This run uses the ASAP7 PDK with modified .lib files. The gates' delay, capacitance and power values were changed, so the results differ from those of the original ASAP7. The other PDK files (.lef, .gds, wire RC) are unchanged.

### config.mk
export PLATFORM = asap7
export DESIGN_NAME = id_stage_flat
export DESIGN_NICKNAME = d
export VERILOG_FILES = /design/src/rtl/id_stage_pkg.sv /design/src/rtl/id_stage_if.sv /design/src/rtl/id_stage_reg_file.sv /design/src/rtl/id_stage.sv /design/src/flat_wrapper.sv
export SDC_FILE = /design/constraint.sdc
export NUM_CORES = 2
export LEC_CHECK = 0
export ABC_AREA = 1
export BUFFER_PORTS_ARGS = -buffer_cell BUFx2_ASAP7_75t_R
export CORE_ASPECT_RATIO = 1.25
export CORE_MARGIN = 1
export CORE_UTILIZATION = 56
export CORNER = WC
export CTS_CLUSTER_DIAMETER = 25
export DETAILED_ROUTE_END_ITERATION = 7
export GPL_TIMING_DRIVEN = 0
export PLACE_DENSITY = 0.78
export SYNTH_ARGS = -nofsm -noshare
export SYNTH_HDL_FRONTEND = slang
export SYNTH_SLANG_ARGS = --single-unit
export WC_NLDM_LIB_FILES = /design/modified/asap7sc7p5t_AO_RVT_SS_nldm_211120.lib /design/modified/asap7sc7p5t_INVBUF_RVT_SS_nldm_220122.lib /design/modified/asap7sc7p5t_OA_RVT_SS_nldm_211120.lib /design/modified/asap7sc7p5t_SIMPLE_RVT_SS_nldm_211120.lib /design/modified/asap7sc7p5t_SEQ_RVT_SS_nldm_220123.lib
### constraint.sdc
# times in ps, capacitances in fF
create_clock -name clk -period 640 [get_ports clk]
set_clock_uncertainty 20 [all_clocks]
set_input_delay 96 -clock clk [delete_from_list [all_inputs] [get_ports clk]]
set_output_delay 96 -clock clk [all_outputs]
set_load 2 [all_outputs]
### src/rtl/id_stage_pkg.sv
`default_nettype none
// ============================================================================
//  Module   : id_stage_pkg
//  Purpose  : Shared opcode constants, instruction field positions and the
//             I-type classifier for the decode stage.
//  Revision : 1.0 - initial release
// ============================================================================
package id_stage_pkg;

    localparam logic [5:0] OP_ADDI  = 6'd8;
    localparam logic [5:0] OP_ADDIU = 6'd9;
    localparam logic [5:0] OP_ANDI  = 6'd10;
    localparam logic [5:0] OP_ORI   = 6'd11;
    localparam logic [5:0] OP_SLTI  = 6'd12;

    localparam int unsigned c_opc_lsb = 26;
    localparam int unsigned c_rs_lsb  = 21;
    localparam int unsigned c_rt_lsb  = 16;
    localparam int unsigned c_imm_lsb = 0;

    localparam int unsigned c_opc_w = 6;
    localparam int unsigned c_reg_w = 5;
    localparam int unsigned c_imm_w = 16;

    function automatic logic is_itype(input logic [5:0] opc);
        logic r;
        r = 1'b0;
        case (opc)
            OP_ADDI, OP_ADDIU, OP_ANDI, OP_ORI, OP_SLTI: r = 1'b1;
            default:                                     r = 1'b0;
        endcase
        return r;
    endfunction

endpackage
`default_nettype wire

### src/rtl/id_stage_if.sv
`default_nettype none
// ============================================================================
//  Module   : id_stage_if
//  Purpose  : Fetch handshake, write-back port and ALU-side output bundle of
//             the decode stage.
//  Revision : 1.0 - initial release
// ============================================================================
interface id_stage_if;

    logic [31:0] inst_in;
    logic        inst_valid;
    logic        in_ready;

    logic        wb_en;
    logic [4:0]  wb_addr;
    logic [31:0] wb_data;

    logic        ex_ready;
    logic        out_valid;
    logic [31:0] inst_reg;
    logic [31:0] ALU_I1;
    logic [15:0] ALU_I2;

    modport master (
        output inst_in, inst_valid, wb_en, wb_addr, wb_data, ex_ready,
        input  in_ready, out_valid, inst_reg, ALU_I1, ALU_I2
    );

    modport slave (
        input  inst_in, inst_valid, wb_en, wb_addr, wb_data, ex_ready,
        output in_ready, out_valid, inst_reg, ALU_I1, ALU_I2
    );

endinterface
`default_nettype wire

### src/rtl/id_stage_reg_file.sv
`default_nettype none
// ============================================================================
//  Module   : reg_file
//  Purpose  : Architectural register file, one asynchronous read port, one
//             synchronous write port, register 0 reads as zero.
//  Revision : 1.0 - initial release
// ============================================================================
module reg_file #(
    parameter int NREGS  = 32,
    parameter int DATA_W = 32
) (
    input  wire logic              clk,
    input  wire logic              rst,
    input  wire logic [4:0]        i_raddr,
    output logic      [DATA_W-1:0] o_rdata,
    input  wire logic              i_we,
    input  wire logic [4:0]        i_waddr,
    input  wire logic [DATA_W-1:0] i_wdata
);

    logic [DATA_W-1:0] r_regs [0:NREGS-1];

    always_ff @(posedge clk) begin
        if (rst) begin
            for (int i = 0; i < NREGS; i++) begin
                r_regs[i] <= '0;
            end
        end else if (i_we && (i_waddr != 5'd0)) begin
            r_regs[i_waddr] <= i_wdata;
        end
    end

    // Register 0 is forced to zero on the read side, so writes to it are moot.
    assign o_rdata = (i_raddr == 5'd0) ? '0 : r_regs[i_raddr];

endmodule
`default_nettype wire

### src/rtl/id_stage.sv
`default_nettype none
// ============================================================================
//  Module   : id_stage
//  Purpose  : Decode stage for I-type ALU instructions: operand fetch with
//             write-back bypass, RAW scoreboard, output register handshake.
//  Revision : 1.0 - initial release
// ============================================================================
module id_stage
    import id_stage_pkg::*;
#(
    parameter int NREGS = 32,
    parameter int CNT_W = 8
) (
    input  wire logic             clk,
    input  wire logic             rst,
    id_stage_if.slave             bus,
    output logic      [CNT_W-1:0] drop_cnt
);

    logic [5:0]       w_opc;
    logic [4:0]       w_rs;
    logic [4:0]       w_rt;
    logic [15:0]      w_imm;
    logic             w_is_itype;
    logic             w_wb_hit_rs;
    logic             w_hazard;
    logic             w_in_ready;
    logic             w_accept;
    logic [31:0]      w_rf_rdata;
    logic [31:0]      w_rs_val;
    logic [NREGS-1:0] w_pending_nxt;

    logic [NREGS-1:0] r_pending;
    logic             r_out_valid;
    logic [31:0]      r_inst;
    logic [31:0]      r_alu_i1;
    logic [15:0]      r_alu_i2;
    logic [CNT_W-1:0] r_drop_cnt;

    assign w_opc = bus.inst_in[c_opc_lsb +: c_opc_w];
    assign w_rs  = bus.inst_in[c_rs_lsb  +: c_reg_w];
    assign w_rt  = bus.inst_in[c_rt_lsb  +: c_reg_w];
    assign w_imm = bus.inst_in[c_imm_lsb +: c_imm_w];

    assign w_is_itype  = is_itype(w_opc);
    assign w_wb_hit_rs = bus.wb_en && (bus.wb_addr == w_rs);

    // A pending source is not a hazard when its write-back lands this cycle.
    assign w_hazard   = w_is_itype && (w_rs != 5'd0) && r_pending[w_rs] && !w_wb_hit_rs;
    assign w_in_ready = (!r_out_valid || bus.ex_ready) && !w_hazard;
    assign w_accept   = bus.inst_valid && w_in_ready;

    reg_file #(
        .NREGS  (NREGS),
        .DATA_W (32)
    ) u_reg_file (
        .clk     (clk),
        .rst     (rst),
        .i_raddr (w_rs),
        .o_rdata (w_rf_rdata),
        .i_we    (bus.wb_en),
        .i_waddr (bus.wb_addr),
        .i_wdata (bus.wb_data)
    );

    always_comb begin
        w_rs_val = w_rf_rdata;
        if (w_rs == 5'd0) begin
            w_rs_val = '0;
        end else if (w_wb_hit_rs) begin
            w_rs_val = bus.wb_data;
        end
    end

    // Clear first, then set, so a same-cycle set of the same bit wins.
    always_comb begin
        w_pending_nxt = r_pending;
        if (bus.wb_en) begin
            w_pending_nxt[bus.wb_addr] = 1'b0;
        end
        if (w_accept && w_is_itype && (w_rt != 5'd0)) begin
            w_pending_nxt[w_rt] = 1'b1;
        end
        w_pending_nxt[0] = 1'b0;
    end

    always_ff @(posedge clk) begin
        if (rst) begin
            r_pending   <= '0;
            r_out_valid <= 1'b0;
            r_inst      <= '0;
            r_alu_i1    <= '0;
            r_alu_i2    <= '0;
            r_drop_cnt  <= '0;
        end else begin
            r_pending <= w_pending_nxt;

            if (w_accept && w_is_itype) begin
                r_out_valid <= 1'b1;
                r_inst      <= bus.inst_in;
                r_alu_i1    <= w_rs_val;
                r_alu_i2    <= w_imm;
            end else if (bus.ex_ready) begin
                r_out_valid <= 1'b0;
            end

            if (w_accept && !w_is_itype && (r_drop_cnt != {CNT_W{1'b1}})) begin
                r_drop_cnt <= r_drop_cnt + CNT_W'(1);
            end
        end
    end

    assign bus.in_ready  = w_in_ready;
    assign bus.out_valid = r_out_valid;
    assign bus.inst_reg  = r_inst;
    assign bus.ALU_I1    = r_alu_i1;
    assign bus.ALU_I2    = r_alu_i2;
    assign drop_cnt      = r_drop_cnt;

endmodule
`default_nettype wire

### src/flat_wrapper.sv
// flat-port wrapper written by rule: the top's interface ports become plain ports
module id_stage_flat import id_stage_pkg::*;
#(
    parameter int NREGS = 32,
    parameter int CNT_W = 8
)
  (clk, rst, drop_cnt, bus_inst_in, bus_inst_valid, bus_wb_en, bus_wb_addr, bus_wb_data, bus_ex_ready, bus_in_ready, bus_out_valid, bus_inst_reg, bus_ALU_I1, bus_ALU_I2);
  id_stage_if bus_i ();
  input  wire logic clk;
  input  wire logic rst;
  output logic      [CNT_W-1:0] drop_cnt;
  input wire logic [$bits(bus_i.inst_in)-1:0] bus_inst_in;
  input wire logic [$bits(bus_i.inst_valid)-1:0] bus_inst_valid;
  input wire logic [$bits(bus_i.wb_en)-1:0] bus_wb_en;
  input wire logic [$bits(bus_i.wb_addr)-1:0] bus_wb_addr;
  input wire logic [$bits(bus_i.wb_data)-1:0] bus_wb_data;
  input wire logic [$bits(bus_i.ex_ready)-1:0] bus_ex_ready;
  output wire logic [$bits(bus_i.in_ready)-1:0] bus_in_ready;
  output wire logic [$bits(bus_i.out_valid)-1:0] bus_out_valid;
  output wire logic [$bits(bus_i.inst_reg)-1:0] bus_inst_reg;
  output wire logic [$bits(bus_i.ALU_I1)-1:0] bus_ALU_I1;
  output wire logic [$bits(bus_i.ALU_I2)-1:0] bus_ALU_I2;
  assign bus_i.inst_in = bus_inst_in;
  assign bus_i.inst_valid = bus_inst_valid;
  assign bus_i.wb_en = bus_wb_en;
  assign bus_i.wb_addr = bus_wb_addr;
  assign bus_i.wb_data = bus_wb_data;
  assign bus_i.ex_ready = bus_ex_ready;
  assign bus_in_ready = bus_i.in_ready;
  assign bus_out_valid = bus_i.out_valid;
  assign bus_inst_reg = bus_i.inst_reg;
  assign bus_ALU_I1 = bus_i.ALU_I1;
  assign bus_ALU_I2 = bus_i.ALU_I2;
  id_stage #(.NREGS(NREGS), .CNT_W(CNT_W)) u_core (.clk(clk), .rst(rst), .bus(bus_i), .drop_cnt(drop_cnt));
endmodule
### asap7_excerpts/config.mk
# Excerpt of asap7/config.mk
# A value set with ?= is a default, which the design's own settings replace.
export DONT_USE_CELLS          = *x1p*_ASAP7* *xp*_ASAP7*
export DONT_USE_CELLS          += SDF* ICG*
export PLACE_DENSITY ?= 0.60
export MIN_ROUTING_LAYER       ?= M2
export MIN_CLK_ROUTING_LAYER   ?= M4
export MAX_ROUTING_LAYER       ?= M7
### asap7_excerpts/tech.lef
# Excerpt of asap7/lef/asap7_tech_1x_201209.lef
LAYER M1
  TYPE ROUTING ;
  DIRECTION VERTICAL ;
  PITCH 0.036 ;
  WIDTH 0.018 ;
END M1
LAYER M2
  TYPE ROUTING ;
  DIRECTION HORIZONTAL ;
  WIDTH 0.018 ;
  PITCH 0.045 0.036 ;
END M2
LAYER M3
  TYPE ROUTING ;
  DIRECTION VERTICAL ;
  PITCH 0.036 ;
  WIDTH 0.018 ;
END M3
LAYER M4
  TYPE ROUTING ;
  DIRECTION HORIZONTAL ;
  PITCH 0.048 ;
  WIDTH 0.024 ;
END M4
LAYER M5
  TYPE ROUTING ;
  DIRECTION VERTICAL ;
  PITCH 0.048 ;
  WIDTH 0.024 ;
END M5
LAYER M6
  TYPE ROUTING ;
  DIRECTION HORIZONTAL ;
  PITCH 0.064 ;
  WIDTH 0.032 ;
END M6
LAYER M7
  TYPE ROUTING ;
  DIRECTION VERTICAL ;
  PITCH 0.064 ;
  WIDTH 0.032 ;
  TYPE ROUTING ;
  DIRECTION VERTICAL ;
END M7
# Excerpt of asap7/lef/asap7sc7p5t_28_R_1x_220121a.lef
SITE asap7sc7p5t
  CLASS CORE ;
  SIZE 0.054 BY 0.270 ;
END asap7sc7p5t
### asap7_excerpts/setRC.tcl
# Excerpt of asap7/setRC.tcl
# kohm/um and fF/um, for estimates until the routed wires are extracted.
set_layer_rc -layer M2 -resistance 4.62311E-02 -capacitance 1.84542E-01
set_layer_rc -layer M3 -resistance 3.63251E-02 -capacitance 1.53955E-01
set_layer_rc -layer M4 -resistance 2.03083E-02 -capacitance 1.89434E-01
set_layer_rc -layer M5 -resistance 1.93005E-02 -capacitance 1.71593E-01
set_layer_rc -layer M6 -resistance 1.18619E-02 -capacitance 1.76146E-01
set_layer_rc -layer M7 -resistance 1.25311E-02 -capacitance 1.47030E-01
set_wire_rc -signal -resistance 3.23151E-02 -capacitance 1.73323E-01
set_wire_rc -clock -resistance 5.13971E-02 -capacitance 1.44549E-01
### asap7_excerpts/modified/cells.lib
/* Modified .lib (not the original ASAP7 values) */
/* An excerpt, not the whole library; the values are the modified ones that the flow read. Cells:
   for some kinds of gate, the type with the most total area after synthesis. It also covers part of
   the worst setup path after layout. Delay tables are given for some arcs of that path, cut to the
   rows and columns near its slews and loads. Further tables are examples, with their first few
   index points only. Units and nominal conditions, the same in each file, are given once. Other
   cells, attributes and tables are omitted. */
/* /design/modified/asap7sc7p5t_AO_RVT_SS_nldm_211120.lib (modified) */
library (asap7sc7p5t_AO_RVT_SS_nldm_211120) {
  delay_model : table_lookup;
  capacitive_load_unit (1,ff);
  leakage_power_unit : "1pW";
  time_unit : "1ps";
  voltage_unit : "1V";
  input_threshold_pct_fall : 50;
  input_threshold_pct_rise : 50;
  nom_voltage : 0.63;
  output_threshold_pct_fall : 50;
  output_threshold_pct_rise : 50;
  slew_lower_threshold_pct_fall : 10;
  slew_lower_threshold_pct_rise : 10;
  slew_upper_threshold_pct_fall : 90;
  slew_upper_threshold_pct_rise : 90;
  lu_table_template (delay_template_7x7_x1) {
    variable_1 : input_net_transition;
    variable_2 : total_output_net_capacitance;
  }
  power_lut_template (power_template_7x7_x1) {
    variable_1 : input_transition_time;
    variable_2 : total_output_net_capacitance;
  }
  cell (AO32x1_ASAP7_75t_R) {
    area : 0.11664;
    leakage_power () {
      value : 1266.1;
    }
    pin (Y) {
      direction : output;
      function : "(A1 * A2 * A3) + (B1 * B2)";
      internal_power () {
        related_pin : "B2";
        when : "(!A1 * !A2 * !A3 * B1)";
        rise_power (power_template_7x7_x1) {
          index_1 ("5, 10");
          index_2 ("0.72, 1.44, 2.88");
          values ( \
            "0.0756017, 0.0779345, 0.0802453", \
            "0.0743131, 0.0767429, 0.0790729" \
          );
        }
      }
    }
    pin (A1) {
      direction : input;
      capacitance : 0.64443;
      rise_capacitance : 0.640466;
      fall_capacitance : 0.64443;
    }
    pin (A2) {
      direction : input;
      capacitance : 0.528339;
      rise_capacitance : 0.528339;
      fall_capacitance : 0.524637;
    }
    pin (A3) {
      direction : input;
      capacitance : 0.594993;
      rise_capacitance : 0.594993;
      fall_capacitance : 0.589721;
    }
    pin (B1) {
      direction : input;
      capacitance : 0.573241;
      rise_capacitance : 0.573241;
      fall_capacitance : 0.572917;
    }
    pin (B2) {
      direction : input;
      capacitance : 0.51487;
      rise_capacitance : 0.51487;
      fall_capacitance : 0.509088;
    }
  }
  cell (AOI21x1_ASAP7_75t_R) {
    area : 0.11664;
    pin (Y) {
      direction : output;
      function : "(!A1 * !B) + (!A2 * !B)";
      timing () {
        related_pin : "A2";
        timing_sense : negative_unate;
        timing_type : combinational;
        cell_rise (delay_template_7x7_x1) {
          index_1 ("10, 20, 40");
          index_2 ("0.36, 0.72, 1.44");
          values ( \
            "18.2188, 21.293, 27.3493", \
            "21.5154, 24.657, 30.7115", \
            "26.1493, 29.9232, 36.9383" \
          );
        }
      }
    }
    pin (A1) {
      direction : input;
      capacitance : 1.42064;
      rise_capacitance : 1.40872;
      fall_capacitance : 1.42064;
    }
    pin (A2) {
      direction : input;
      capacitance : 1.22179;
      rise_capacitance : 1.22179;
      fall_capacitance : 1.21868;
    }
    pin (B) {
      direction : input;
      capacitance : 1.47156;
      rise_capacitance : 1.47156;
      fall_capacitance : 1.46865;
    }
  }
}
/* /design/modified/asap7sc7p5t_INVBUF_RVT_SS_nldm_220122.lib (modified) */
library (asap7sc7p5t_INVBUF_RVT_SS_nldm_211120) {
  lu_table_template (delay_template_7x7_x1) {
    variable_1 : input_net_transition;
    variable_2 : total_output_net_capacitance;
  }
  power_lut_template (power_template_7x7_x1) {
    variable_1 : input_transition_time;
    variable_2 : total_output_net_capacitance;
  }
  cell (BUFx2_ASAP7_75t_R) {
    area : 0.0729;
    leakage_power () {
      value : 1282.41;
    }
    pin (Y) {
      direction : output;
      function : "A";
    }
    pin (A) {
      direction : input;
      capacitance : 0.58754;
      rise_capacitance : 0.58754;
      fall_capacitance : 0.587395;
    }
  }
  cell (BUFx6f_ASAP7_75t_R) {
    area : 0.1458;
    pin (Y) {
      direction : output;
      function : "A";
      timing () {
        related_pin : "A";
        timing_sense : positive_unate;
        timing_type : combinational;
        cell_rise (delay_template_7x7_x1) {
          index_1 ("5, 10, 20, 40");
          index_2 ("2.88, 5.76");
          values ( \
            "22.3815, 26.5102", \
            "24.4546, 28.6536", \
            "28.4384, 32.5327", \
            "35.6204, 39.6886" \
          );
        }
      }
    }
    pin (A) {
      direction : input;
      capacitance : 1.29832;
      rise_capacitance : 1.29832;
      fall_capacitance : 1.2969;
    }
  }
  cell (INVx1_ASAP7_75t_R) {
    area : 0.04374;
    leakage_power () {
      value : 318.221;
    }
    pin (Y) {
      direction : output;
      function : "!A";
      timing () {
        related_pin : "A";
        timing_sense : negative_unate;
        timing_type : combinational;
        cell_rise (delay_template_7x7_x1) {
          index_1 ("5, 10");
          index_2 ("0.72, 1.44");
          values ( \
            "12.2213, 17.9867", \
            "14.3978, 20.2029" \
          );
        }
      }
      internal_power () {
        related_pin : "A";
        rise_power (power_template_7x7_x1) {
          index_1 ("5, 10");
          index_2 ("0.72, 1.44, 2.88");
          values ( \
            "0.104507, 0.106121, 0.107268", \
            "0.10152, 0.10382, 0.105171" \
          );
        }
      }
    }
    pin (A) {
      direction : input;
      capacitance : 0.613492;
      rise_capacitance : 0.613492;
      fall_capacitance : 0.612799;
    }
  }
}
/* /design/modified/asap7sc7p5t_OA_RVT_SS_nldm_211120.lib (modified) */
library (asap7sc7p5t_OA_RVT_SS_nldm_211120) {
  lu_table_template (delay_template_7x7_x1) {
    variable_1 : input_net_transition;
    variable_2 : total_output_net_capacitance;
  }
  cell (OA21x2_ASAP7_75t_R) {
    area : 0.10206;
    leakage_power () {
      value : 1172.97;
    }
    pin (Y) {
      direction : output;
      function : "(A1 * B) + (A2 * B)";
      timing () {
        related_pin : "A1";
        timing_sense : positive_unate;
        timing_type : combinational;
        cell_rise (delay_template_7x7_x1) {
          index_1 ("5, 10");
          index_2 ("1.44, 2.88");
          values ( \
            "44.994, 53.6393", \
            "47.2753, 55.9325" \
          );
        }
      }
    }
    pin (A1) {
      direction : input;
      capacitance : 0.630996;
      rise_capacitance : 0.625247;
      fall_capacitance : 0.630996;
    }
    pin (A2) {
      direction : input;
      capacitance : 0.667797;
      rise_capacitance : 0.667797;
      fall_capacitance : 0.666838;
    }
    pin (B) {
      direction : input;
      capacitance : 0.653878;
      rise_capacitance : 0.653878;
      fall_capacitance : 0.646423;
    }
  }
}
/* /design/modified/asap7sc7p5t_SIMPLE_RVT_SS_nldm_211120.lib (modified) */
library (asap7sc7p5t_SIMPLE_RVT_SS_nldm_211120) {
  lu_table_template (delay_template_7x7_x1) {
    variable_1 : input_net_transition;
    variable_2 : total_output_net_capacitance;
  }
  cell (AND2x2_ASAP7_75t_R) {
    area : 0.08748;
    pin (Y) {
      direction : output;
      function : "(A * B)";
      timing () {
        related_pin : "A";
        timing_sense : positive_unate;
        timing_type : combinational;
        cell_rise (delay_template_7x7_x1) {
          index_1 ("40, 80");
          index_2 ("1.44, 2.88, 5.76");
          values ( \
            "30.9181, 35.5577, 43.8598", \
            "37.1661, 42.0154, 50.4678" \
          );
        }
      }
    }
    pin (A) {
      direction : input;
      capacitance : 0.483296;
      rise_capacitance : 0.483296;
      fall_capacitance : 0.472126;
    }
    pin (B) {
      direction : input;
      capacitance : 0.529619;
      rise_capacitance : 0.529079;
      fall_capacitance : 0.529619;
    }
  }
  cell (AND3x1_ASAP7_75t_R) {
    area : 0.08748;
    leakage_power () {
      value : 723.744;
    }
    pin (Y) {
      direction : output;
      function : "(A * B * C)";
    }
    pin (A) {
      direction : input;
      capacitance : 0.592561;
      rise_capacitance : 0.59081;
      fall_capacitance : 0.592561;
    }
    pin (B) {
      direction : input;
      capacitance : 0.552024;
      rise_capacitance : 0.552024;
      fall_capacitance : 0.542143;
    }
    pin (C) {
      direction : input;
      capacitance : 0.55117;
      rise_capacitance : 0.55117;
      fall_capacitance : 0.53938;
    }
  }
  cell (NAND2x1_ASAP7_75t_R) {
    area : 0.08748;
    leakage_power () {
      value : 377.363;
    }
    pin (Y) {
      direction : output;
      function : "(!A) + (!B)";
    }
    pin (A) {
      direction : input;
      capacitance : 0.934148;
      rise_capacitance : 0.934148;
      fall_capacitance : 0.901344;
    }
    pin (B) {
      direction : input;
      capacitance : 0.933688;
      rise_capacitance : 0.933596;
      fall_capacitance : 0.933688;
    }
  }
  cell (NAND3x1_ASAP7_75t_R) {
    area : 0.16038;
    pin (Y) {
      direction : output;
      function : "(!A) + (!B) + (!C)";
      timing () {
        related_pin : "C";
        timing_sense : negative_unate;
        timing_type : combinational;
        cell_rise (delay_template_7x7_x1) {
          index_1 ("10, 20, 40, 80");
          index_2 ("0.72, 1.44");
          values ( \
            "27.2409, 33.194", \
            "31.3683, 37.4562", \
            "40.3885, 46.4752", \
            "55.2282, 63.0243" \
          );
        }
      }
    }
    pin (A) {
      direction : input;
      capacitance : 1.21735;
      rise_capacitance : 1.21624;
      fall_capacitance : 1.21735;
    }
    pin (B) {
      direction : input;
      capacitance : 1.18282;
      rise_capacitance : 1.18282;
      fall_capacitance : 1.13853;
    }
    pin (C) {
      direction : input;
      capacitance : 1.13047;
      rise_capacitance : 1.13047;
      fall_capacitance : 1.07751;
    }
  }
  cell (NOR2x1_ASAP7_75t_R) {
    area : 0.08748;
    leakage_power () {
      value : 865.619;
    }
    pin (Y) {
      direction : output;
      function : "(!A * !B)";
      timing () {
        related_pin : "A";
        timing_sense : negative_unate;
        timing_type : combinational;
        cell_rise (delay_template_7x7_x1) {
          index_1 ("5, 10, 20");
          index_2 ("0.72, 1.44, 2.88");
          values ( \
            "17.4309, 23.2435, 34.7419", \
            "19.471, 25.3267, 36.8724", \
            "23.0027, 28.9023, 40.5181" \
          );
        }
      }
    }
    pin (A) {
      direction : input;
      capacitance : 1.06243;
      rise_capacitance : 1.03179;
      fall_capacitance : 1.06243;
    }
    pin (B) {
      direction : input;
      capacitance : 1.07989;
      rise_capacitance : 1.07989;
      fall_capacitance : 1.07794;
    }
  }
  cell (OR3x1_ASAP7_75t_R) {
    area : 0.08748;
    leakage_power () {
      value : 552.8;
    }
    pin (Y) {
      direction : output;
      function : "(A) + (B) + (C)";
      timing () {
        related_pin : "A";
        timing_sense : positive_unate;
        timing_type : combinational;
        cell_rise (delay_template_7x7_x1) {
          index_1 ("5, 10, 20");
          index_2 ("0.72, 1.44");
          values ( \
            "17.7107, 22.1975", \
            "19.3163, 23.8251", \
            "22.5183, 27.0032" \
          );
        }
      }
    }
    pin (A) {
      direction : input;
      capacitance : 0.823768;
      rise_capacitance : 0.823768;
      fall_capacitance : 0.822658;
    }
    pin (B) {
      direction : input;
      capacitance : 0.766355;
      rise_capacitance : 0.756463;
      fall_capacitance : 0.766355;
    }
    pin (C) {
      direction : input;
      capacitance : 0.767136;
      rise_capacitance : 0.753735;
      fall_capacitance : 0.767136;
    }
  }
  cell (XNOR2x2_ASAP7_75t_R) {
    area : 0.16038;
    leakage_power () {
      value : 2492.77;
    }
    pin (Y) {
      direction : output;
      function : "(A * B) + (!A * !B)";
      timing () {
        related_pin : "A";
        timing_sense : positive_unate;
        timing_type : combinational;
        when : "B";
        cell_rise (delay_template_7x7_x1) {
          index_1 ("5, 10, 20");
          index_2 ("1.44, 2.88, 5.76");
          values ( \
            "29.6478, 35.1193, 44.5732", \
            "30.8782, 36.3517, 45.8064", \
            "33.3033, 38.7667, 48.2244" \
          );
        }
      }
    }
    pin (A) {
      direction : input;
      capacitance : 1.16383;
      rise_capacitance : 1.16278;
      fall_capacitance : 1.16383;
    }
    pin (B) {
      direction : input;
      capacitance : 1.10784;
      rise_capacitance : 1.10784;
      fall_capacitance : 0.998006;
    }
  }
}
/* /design/modified/asap7sc7p5t_SEQ_RVT_SS_nldm_220123.lib (modified) */
library (asap7sc7p5t_SEQ_RVT_SS_nldm_220123) {
  lu_table_template (delay_template_7x7) {
    variable_1 : input_net_transition;
    variable_2 : total_output_net_capacitance;
  }
  power_lut_template (passive_power_template_7x1) {
    variable_1 : input_transition_time;
  }
  cell (DFFHQNx1_ASAP7_75t_R) {
    area : 0.2916;
    leakage_power () {
      value : 2455.63;
    }
    pin (QN) {
      direction : output;
      function : "IQN";
      timing () {
        related_pin : "CLK";
        timing_sense : non_unate;
        timing_type : rising_edge;
        cell_rise (delay_template_7x7) {
          index_1 ("20, 40, 80");
          index_2 ("1.44, 2.88, 5.76");
          values ( \
            "80.3716, 92.6346, 113.328", \
            "87.0338, 99.2965, 119.986", \
            "97.1864, 109.452, 130.144" \
          );
        }
      }
    }
    pin (CLK) {
      direction : input;
      capacitance : 0.527033;
      rise_capacitance : 0.526949;
      fall_capacitance : 0.527033;
      internal_power () {
        when : "(!D * !QN)";
        fall_power (passive_power_template_7x1) {
          index_1 ("5, 10, 20");
          values ( \
            "0.654388, 0.651339, 0.645398" \
          );
        }
      }
    }
    pin (D) {
      direction : input;
      capacitance : 0.619177;
      rise_capacitance : 0.619177;
      fall_capacitance : 0.612015;
    }
    ff (IQN,IQNN) {
      clocked_on : "CLK";
      next_state : "!D";
    }
  }
}
The following results are with the modified .lib, not the original.
Word level (Yosys, flattened, before mapping)
Memory sizes are Yosys's and may differ from the RTL's. Index checks and enable logic that the tools add are counted.

Register bits after elaboration: 121. Latch bits: 0. Bits in writable memories: 1024. Bits in read-only memories: 0. Input bits: 74. Output and inout bits: 90. Logic and storage cells: 70. Memories kept: 1.

Memory list: u_core.u_reg_file.r_regs (depth 32, width 32, read ports 1, clocked after memory_dff 0, write ports 32, RTL line id_stage_reg_file.sv:21) `logic [DATA_W-1:0] r_regs [0:NREGS-1];`.

$add $sub $neg: 1. Multipliers: 0. Div/mod/pow operators: 0. Order comparisons: 5. Eq/ne operators: 7. Shift operators: 0. Mux-type cells: 21. Bitwise gates (word level): 3. Reduce and logical (&&, ||, !) cells: 25.

Operators with widths (number): $mux W32 (5); $and A32 B32 Y32 (1); $not A32 Y32 (1); $or A32 B32 Y32 (1); $reduce_or A32 Y1 (1); $eq A6 B4 Y1 const B (5); $lt A5 B6 Y1 const B (3); $reduce_bool A5 Y1 (3); $logic_and A1 B1 Y1 (13); $mux W1 (12); $demux W1 S5 (2); $ge A5 B1 Y1 const B (2); $add A8 B1 Y8 const B (1); $ne A8 B8 Y1 const B (1); $bmux W1 S5 (1); $eq A5 B5 Y1 (1); $logic_not A5 Y1 (1); $mux W5 (1); $reduce_or A5 Y1 (1); $logic_not A1 Y1 (4); $reduce_bool A2 Y1 (1); $logic_or A1 B1 Y1 (1).

Longest topological paths before layout
Word-level depth: 12. Gate-level depth with buffers: 16. Depth with buffers taken out: 12.

By module
From an unflattened synthesis, not the netlist that was laid out.

Cells, all modules: 6610. Area, all modules: 814.483 µm².

Modules (own cells, without submodules): reg_file (instances 1, cells an instance 5776, area each 721.200 µm², seq. area each 289.267 µm²); id_stage (instances 1, cells an instance 834, area each 93.283 µm², seq. area each 30.326 µm²).

Worst setup path after synthesis
Ideal clock, no wire load.

Kind: input-to-reg. Start: in bus_inst_in[25]. End: reg u_core.r_inst[21], in the netlist u_core.bus.inst_reg[21]. Setup time: 28.5 ps. Arrival time: 602.7 ps. Required time: 591.5 ps. Slack: -11.2 ps. Stages on the path: 16. Buffers on the path: 5. Cells stage by stage: BUFx3 -> XNOR2x2 -> AND3x1 -> BUFx6f -> NAND2x2 -> AND2x2 -> NAND2x1 -> AOI21x1 -> NAND2x1 -> AND4x1 -> BUFx6f -> INVx4 -> BUFx6f -> BUFx12f -> NAND2x1 -> AND3x1.

Word-level cells in the longest chain between the ends: 8. Elaborated cells on any way between the ends: 13. Classes of those cells: eq/ne (1); mux (2); reduce/logical (10).

RTL lines: from (decl) (RTL line flat_wrapper.sv:12) `input wire logic [$bits(bus_i.inst_in)-1:0] bus_inst_in;`; $bmux W1 S5 (tied with other cells) (RTL line id_stage.sv:49) `assign w_hazard = w_is_itype && (w_rs != 5'd0) && r_pending[w_rs] && !w_wb_hit_rs;`; $mux W1 (not written as such) (tied with other cells) (RTL line id_stage.sv:49); $logic_and A1 B1 Y1 / $logic_not A1 Y1 (equally long branches) (RTL line id_stage.sv:49); $logic_and A1 B1 Y1 (*) (RTL line id_stage.sv:49); $logic_not A1 Y1 (*) (RTL line id_stage.sv:50) `assign w_in_ready = (!r_out_valid || bus.ex_ready) && !w_hazard;`; $logic_and A1 B1 Y1 (*) (RTL line id_stage.sv:50); $logic_and A1 B1 Y1 (*) (RTL line id_stage.sv:51) `assign w_accept = bus.inst_valid && w_in_ready;`; $logic_and A1 B1 Y1 (*) (RTL line id_stage.sv:98) `if (w_accept && w_is_itype) begin`; to (signal assigned) (RTL line id_stage.sv:100) `r_inst <= bus.inst_in;`; to (decl) (RTL line id_stage.sv:35) `logic [31:0] r_inst;`.

Every way passes the cells marked *; elsewhere a longest branch is shown, timed or not. The select of a mux whose other input is x is not followed. A chain may end at the register's enable or synchronous reset.

Worst setup path in the final report
Start: reg u_core.r_pending[3]. End: out bus_in_ready.

Word-level cells in the longest chain between the ends: 6.

RTL lines: from (decl) (RTL line id_stage.sv:33) `logic [NREGS-1:0] r_pending;`; from (signal assigned) (RTL line id_stage.sv:96) `r_pending <= w_pending_nxt;`; $bmux W1 S5 (RTL line id_stage.sv:49); $mux W1 (not written as such) (RTL line id_stage.sv:49); $logic_and A1 B1 Y1 (2 in a row) (RTL line id_stage.sv:49); $logic_not A1 Y1 (RTL line id_stage.sv:50); $logic_and A1 B1 Y1 (RTL line id_stage.sv:50); to (decl) (RTL line flat_wrapper.sv:18) `output wire logic [$bits(bus_i.in_ready)-1:0] bus_in_ready;`.

No other way between the ends. The select of a mux whose other input is x is not followed.

Use of the excerpt's cells after synthesis
Cells by type: DFFHQNx1 (number 1096, area 319.594 µm²); AO32x1 (number 704, area 82.115 µm²); INVx1 (number 1092, area 47.764 µm²); BUFx2 (number 576, area 41.990 µm²); AND3x1 (number 420, area 36.742 µm²); NAND2x1 (number 341, area 29.831 µm²); AND2x2 (number 191, area 16.709 µm²); OR3x1 (number 159, area 13.909 µm²); AOI21x1 (number 115, area 13.414 µm²); OA21x2 (number 79, area 8.063 µm²); NOR2x1 (number 36, area 3.149 µm²); BUFx6f (number 8, area 1.166 µm²); NAND3x1 (number 6, area 0.962 µm²); XNOR2x2 (number 4, area 0.642 µm²); other types (18) (number 1019, area 120.431 µm²); total (number 5846, area 736.480 µm²).

Worst setup path after layout, arc by arc
Extracted parasitics: loads include the wires, and delays are computed at the effective capacitance, not at the whole load.

Kind: reg-to-output. Launch clock arrival: 185.9 ps.

Arcs: DFFHQNx1 (arc CLK -> QN, edges rise -> rise, input wire delay 0.0 ps, input slew 33.3 ps, load 1.98 fF, cell delay 89.3 ps, arrival at the output 275.2 ps); NAND2x1 (arc A -> Y, edges rise -> fall, input wire delay 0.2 ps, input slew 46.0 ps, load 1.35 fF, cell delay 27.8 ps, arrival at the output 303.2 ps); NAND3x1 (arc C -> Y, edges fall -> rise, input wire delay 0.1 ps, input slew 29.6 ps, load 1.05 fF, cell delay 38.4 ps, arrival at the output 341.8 ps); NAND2x1 (arc A -> Y, edges rise -> fall, input wire delay 0.1 ps, input slew 44.5 ps, load 0.78 fF, cell delay 23.4 ps, arrival at the output 365.3 ps); AND2x2 (arc B -> Y, edges fall -> fall, input wire delay 0.1 ps, input slew 21.3 ps, load 1.54 fF, cell delay 28.6 ps, arrival at the output 394.0 ps); AOI21x1 (arc A2 -> Y, edges fall -> rise, input wire delay 0.2 ps, input slew 14.4 ps, load 1.44 fF, cell delay 28.8 ps, arrival at the output 422.9 ps); AOI21x1 (arc A1 -> Y, edges rise -> fall, input wire delay 0.1 ps, input slew 50.3 ps, load 0.92 fF, cell delay 31.5 ps, arrival at the output 454.5 ps); NAND2x1 (arc A -> Y, edges fall -> rise, input wire delay 0.0 ps, input slew 33.1 ps, load 3.22 fF, cell delay 50.5 ps, arrival at the output 505.1 ps); AND2x2 (arc A -> Y, edges rise -> rise, input wire delay 0.8 ps, input slew 71.8 ps, load 1.47 fF, cell delay 35.9 ps, arrival at the output 541.9 ps); BUFx6f (arc A -> Y, edges rise -> rise, input wire delay 0.1 ps, input slew 16.5 ps, load 2.24 fF, cell delay 26.1 ps, arrival at the output 568.0 ps).

Arrival time: 568.3 ps. Required time: 524.0 ps. Slack: -44.3 ps.

The following results are with the modified .lib, not the original.
==> run metrics <==
final setup violating endpoints=60; Starting Density=between 50% and 60%; clk root buf=BUFx8; sequential share of the synthesized area=43.4%; P_int=approximately 3000 uW; yosys warns=1; Pre-antenna DRT Iters=6; Pwr Density=roughly 4900 nW/um^2; DR WL M3=12,400 um; failing checks=slew limit, setup timing; Nets=between 6,000 and 7,000; DRT M2 WL=roughly 6800 um; combinational share of power=11.8%; Finished Layout Cells=~6,600; Sequential Power Share=59.9%; Max-Cap Viols=0; setup TNS=-389 ps; post-route worst setup slack=-44.3 ps; Adder-Cell Fraction of Synth Area=0%; Peak VDD IR=roughly 0.0038 V; minimum clock period=between 600 and 700 ps; DPL Wire Length=20,200 um; WL per Instance=~4.2 um; pre-CTS setup slack=-225 ps; H-tree depth=2; routed vias/inst=9.56; overall routing resource usage=21.7%; CTS clock-pin slew for the worst setup and hold paths=approximately 38 ps; P_leak=about 6.1 uW; number of global-route vias before repair=51,839; outcome=complete, but fails checks; top post-synthesis cells by area=DFFHQNx1 43%, AO32x1 11%, INVx1 6.5%; area of the multi-input gates=around 320 um^2; post-synth cell types=32; nature of the critical path startpoint=flop; largest net degree at the start of global routing=28; Synth Register Bits=1,096; Diodes inserted=0; synthesized instance count=around 5,800; worst-path fanout max=3; Crit path arrival time=~570 ps; Reg with most FFs=u_core.u_reg_file.r_regs; RSZ-0062 raised after global routing=yes; IO buf count=about 160; share of post-route cells with drive strength above 1=21.6%; P&R area growth vs syn=7.42%; Crit Path Category=reg -> out; Placer Congestion=0.738; via count=63,090; largest family of logic cells by synthesized area=compound AO/OA/AOI/OAI gates; row cnt=~150; FFs w/ async S/R, synth=0%; simple-gate share of the synthesized area=14.4%; Die Span X=34.4 um; Die H=approximately 43 um; Hold Violations, Final=0; Total Die Area=roughly 1500 um^2; Layout Utilization=about three fifths; Core Region=roughly 1300 um^2; critical path capture point type=primary output; clock power share=between 20% and 30%; worst slew pin tran=roughly 320 ps; clock buffer depth=3; post-synth top area cell=DFFHQNx1; XOR/XNOR share of the synthesized area=0.133%; post-synthesis compound-gate area fraction=a little under 30%; CTS tree=done; Final Cycle Share=107%; residual overflow from global routing=0; # IOs=roughly 160; f_max=1460 MHz; switching share of power=24.4%; Post-Place Cells=approximately 6,400; filler instances=~6,700; top-area cell type share of the netlist area=43.4%; DRC=0; top_reg_cell synth=DFFHQNx1; Syn Area/Cell=around 0.13 um^2; CTS Buf Count=52; Critical Path RT=524 ps; Synth Cell Area=approximately 740 um^2; Syn Nets=between 5,000 and 6,000; fin. max-slew vios=10; Tot Pwr=~3900 uW; M4 wire len=between 5000 and 6000 um; Post-DRT Antenna Nets=0; Sequential Area=about 320 um^2; NetSw=955 uW; first-pass GRT wire length=roughly 37,000 um; Routed WL=27,700 um; Hold/Removal Path Class=in -> reg; worst skew pair latency=192 ps; clock sinks=approximately 1,100; 1st-iter DRT viols=1,971; max FFs per register=992; Rel. slew slack=-0.517%
## path summary, 6_finish.rpt
check	start	to	slack [ps]	depth (start not counted)
worst max-delay path	u_core.r_pending[3]$_SDFF_PP0_	bus_in_ready	-44	9
worst min-delay path	bus_wb_data[22]	u_core.u_reg_file.r_regs[3][22]$_SDFFCE_PN0P_	3	4
worst max register to register	u_core.r_pending[3]$_SDFF_PP0_	u_core.r_pending[22]$_SDFF_PP0_	10	13
worst min register to register	u_core.bus.inst_reg[31]$_SDFFE_PP0P_	u_core.bus.inst_reg[31]$_SDFFE_PP0P_	71	2
## stage by stage
stage          area (um^2)  hold WS (ps)
6_report               791          2.63
5_1_grt                791          2.96
4_1_cts                791         0.136
3_5_place_dp           760          71.5
3_3_place_gp           760          70.1
2_1_floorplan          738          72.4
## cells in the final DEF (no fill, tap or decap), drive strengths merged
master and n:
OR2 48, OA21 79, AOI211 85, DFFHQN 1096, AOI21 115, INV 1120
NAND2 342, AND3 420, OAI21 43, AND2 191, XOR2 1, AO32 704
NAND3 6, OR3 159, BUF 991, XNOR2 5, AND4 3, NOR2 37
AO22 288, AO21 416, AOI221 79
## routing by layer
metal,track usage [%],up-vias,share of wire [%]
M2,41.9,33032,24
M6,0.821,36,0.90
M3,41.7,7621,45
M1,-,20869,-
M7,1.19,-,0.66
M4,10.7,1365,20
M5,12.1,167,8.9
## what timing repair did
item,CTS,global route
hold buffers,127,1
setup buffers,1,1
resized for setup,11,18
pin swaps,1,6
hold endpoints to repair,77,1
endpoints found under the setup margin,142,121
## synthesized netlist by cell type, types with 48 or more instances
cell      count
DFFHQNx1   1096
INVx1      1092
AO32x1      704
BUFx2       576
AND3x1      420
AO21x1      416
NAND2x1     341
AO22x1      288
AND2x2      191
OR3x1       159
AOI21x1     115
AOI211x1     85
AOI221x1     79
OA21x2       79
OR2x2        48
## power by group through the flow
stage               Clock, uW  Combinational (uW)  Sequential, uW
floorplan                   0                 304            2440
global placement            0                 427            2440
detailed placement          0                 428            2440
CTS                      1080                 439            2350
global route             1120                 458            2340
finish                   1110                 461            2350
## final cells by class
class / count / area share, %
Clock inverter: 25 / 0.256
Clock buffer: 69 / 2.39
Tap cell: 373 / 1.37
Multi-Input combinational cell: 3021 / 40.6
Timing Repair Buffer: 288 / 2.66
Sequential cell: 1096 / 40.4
Buffer: 634 / 6.27
Inverter: 1095 / 6.08
## critical path: stages (launching register included)
cell	delay (ps)
DFFHQNx1	89
NAND2x1	28
NAND3x1	38
NAND2x1	23
AND2x2	29
AOI21x1	29
AOI21x1	32
NAND2x1	51
AND2x2	36
BUFx6f	26
## cell families (layout without fill, tap and decap cells)
logic type,Yosys count,after routing
DFF,1096,1096
and+or+nand+nor,1206,1206
xor gates and xnor gates,6,6
buffers and inverters,1729,2111
AOI/OAI and AO/OA,1809,1809
No activity file was read; power rests on OpenSTA's default activity.
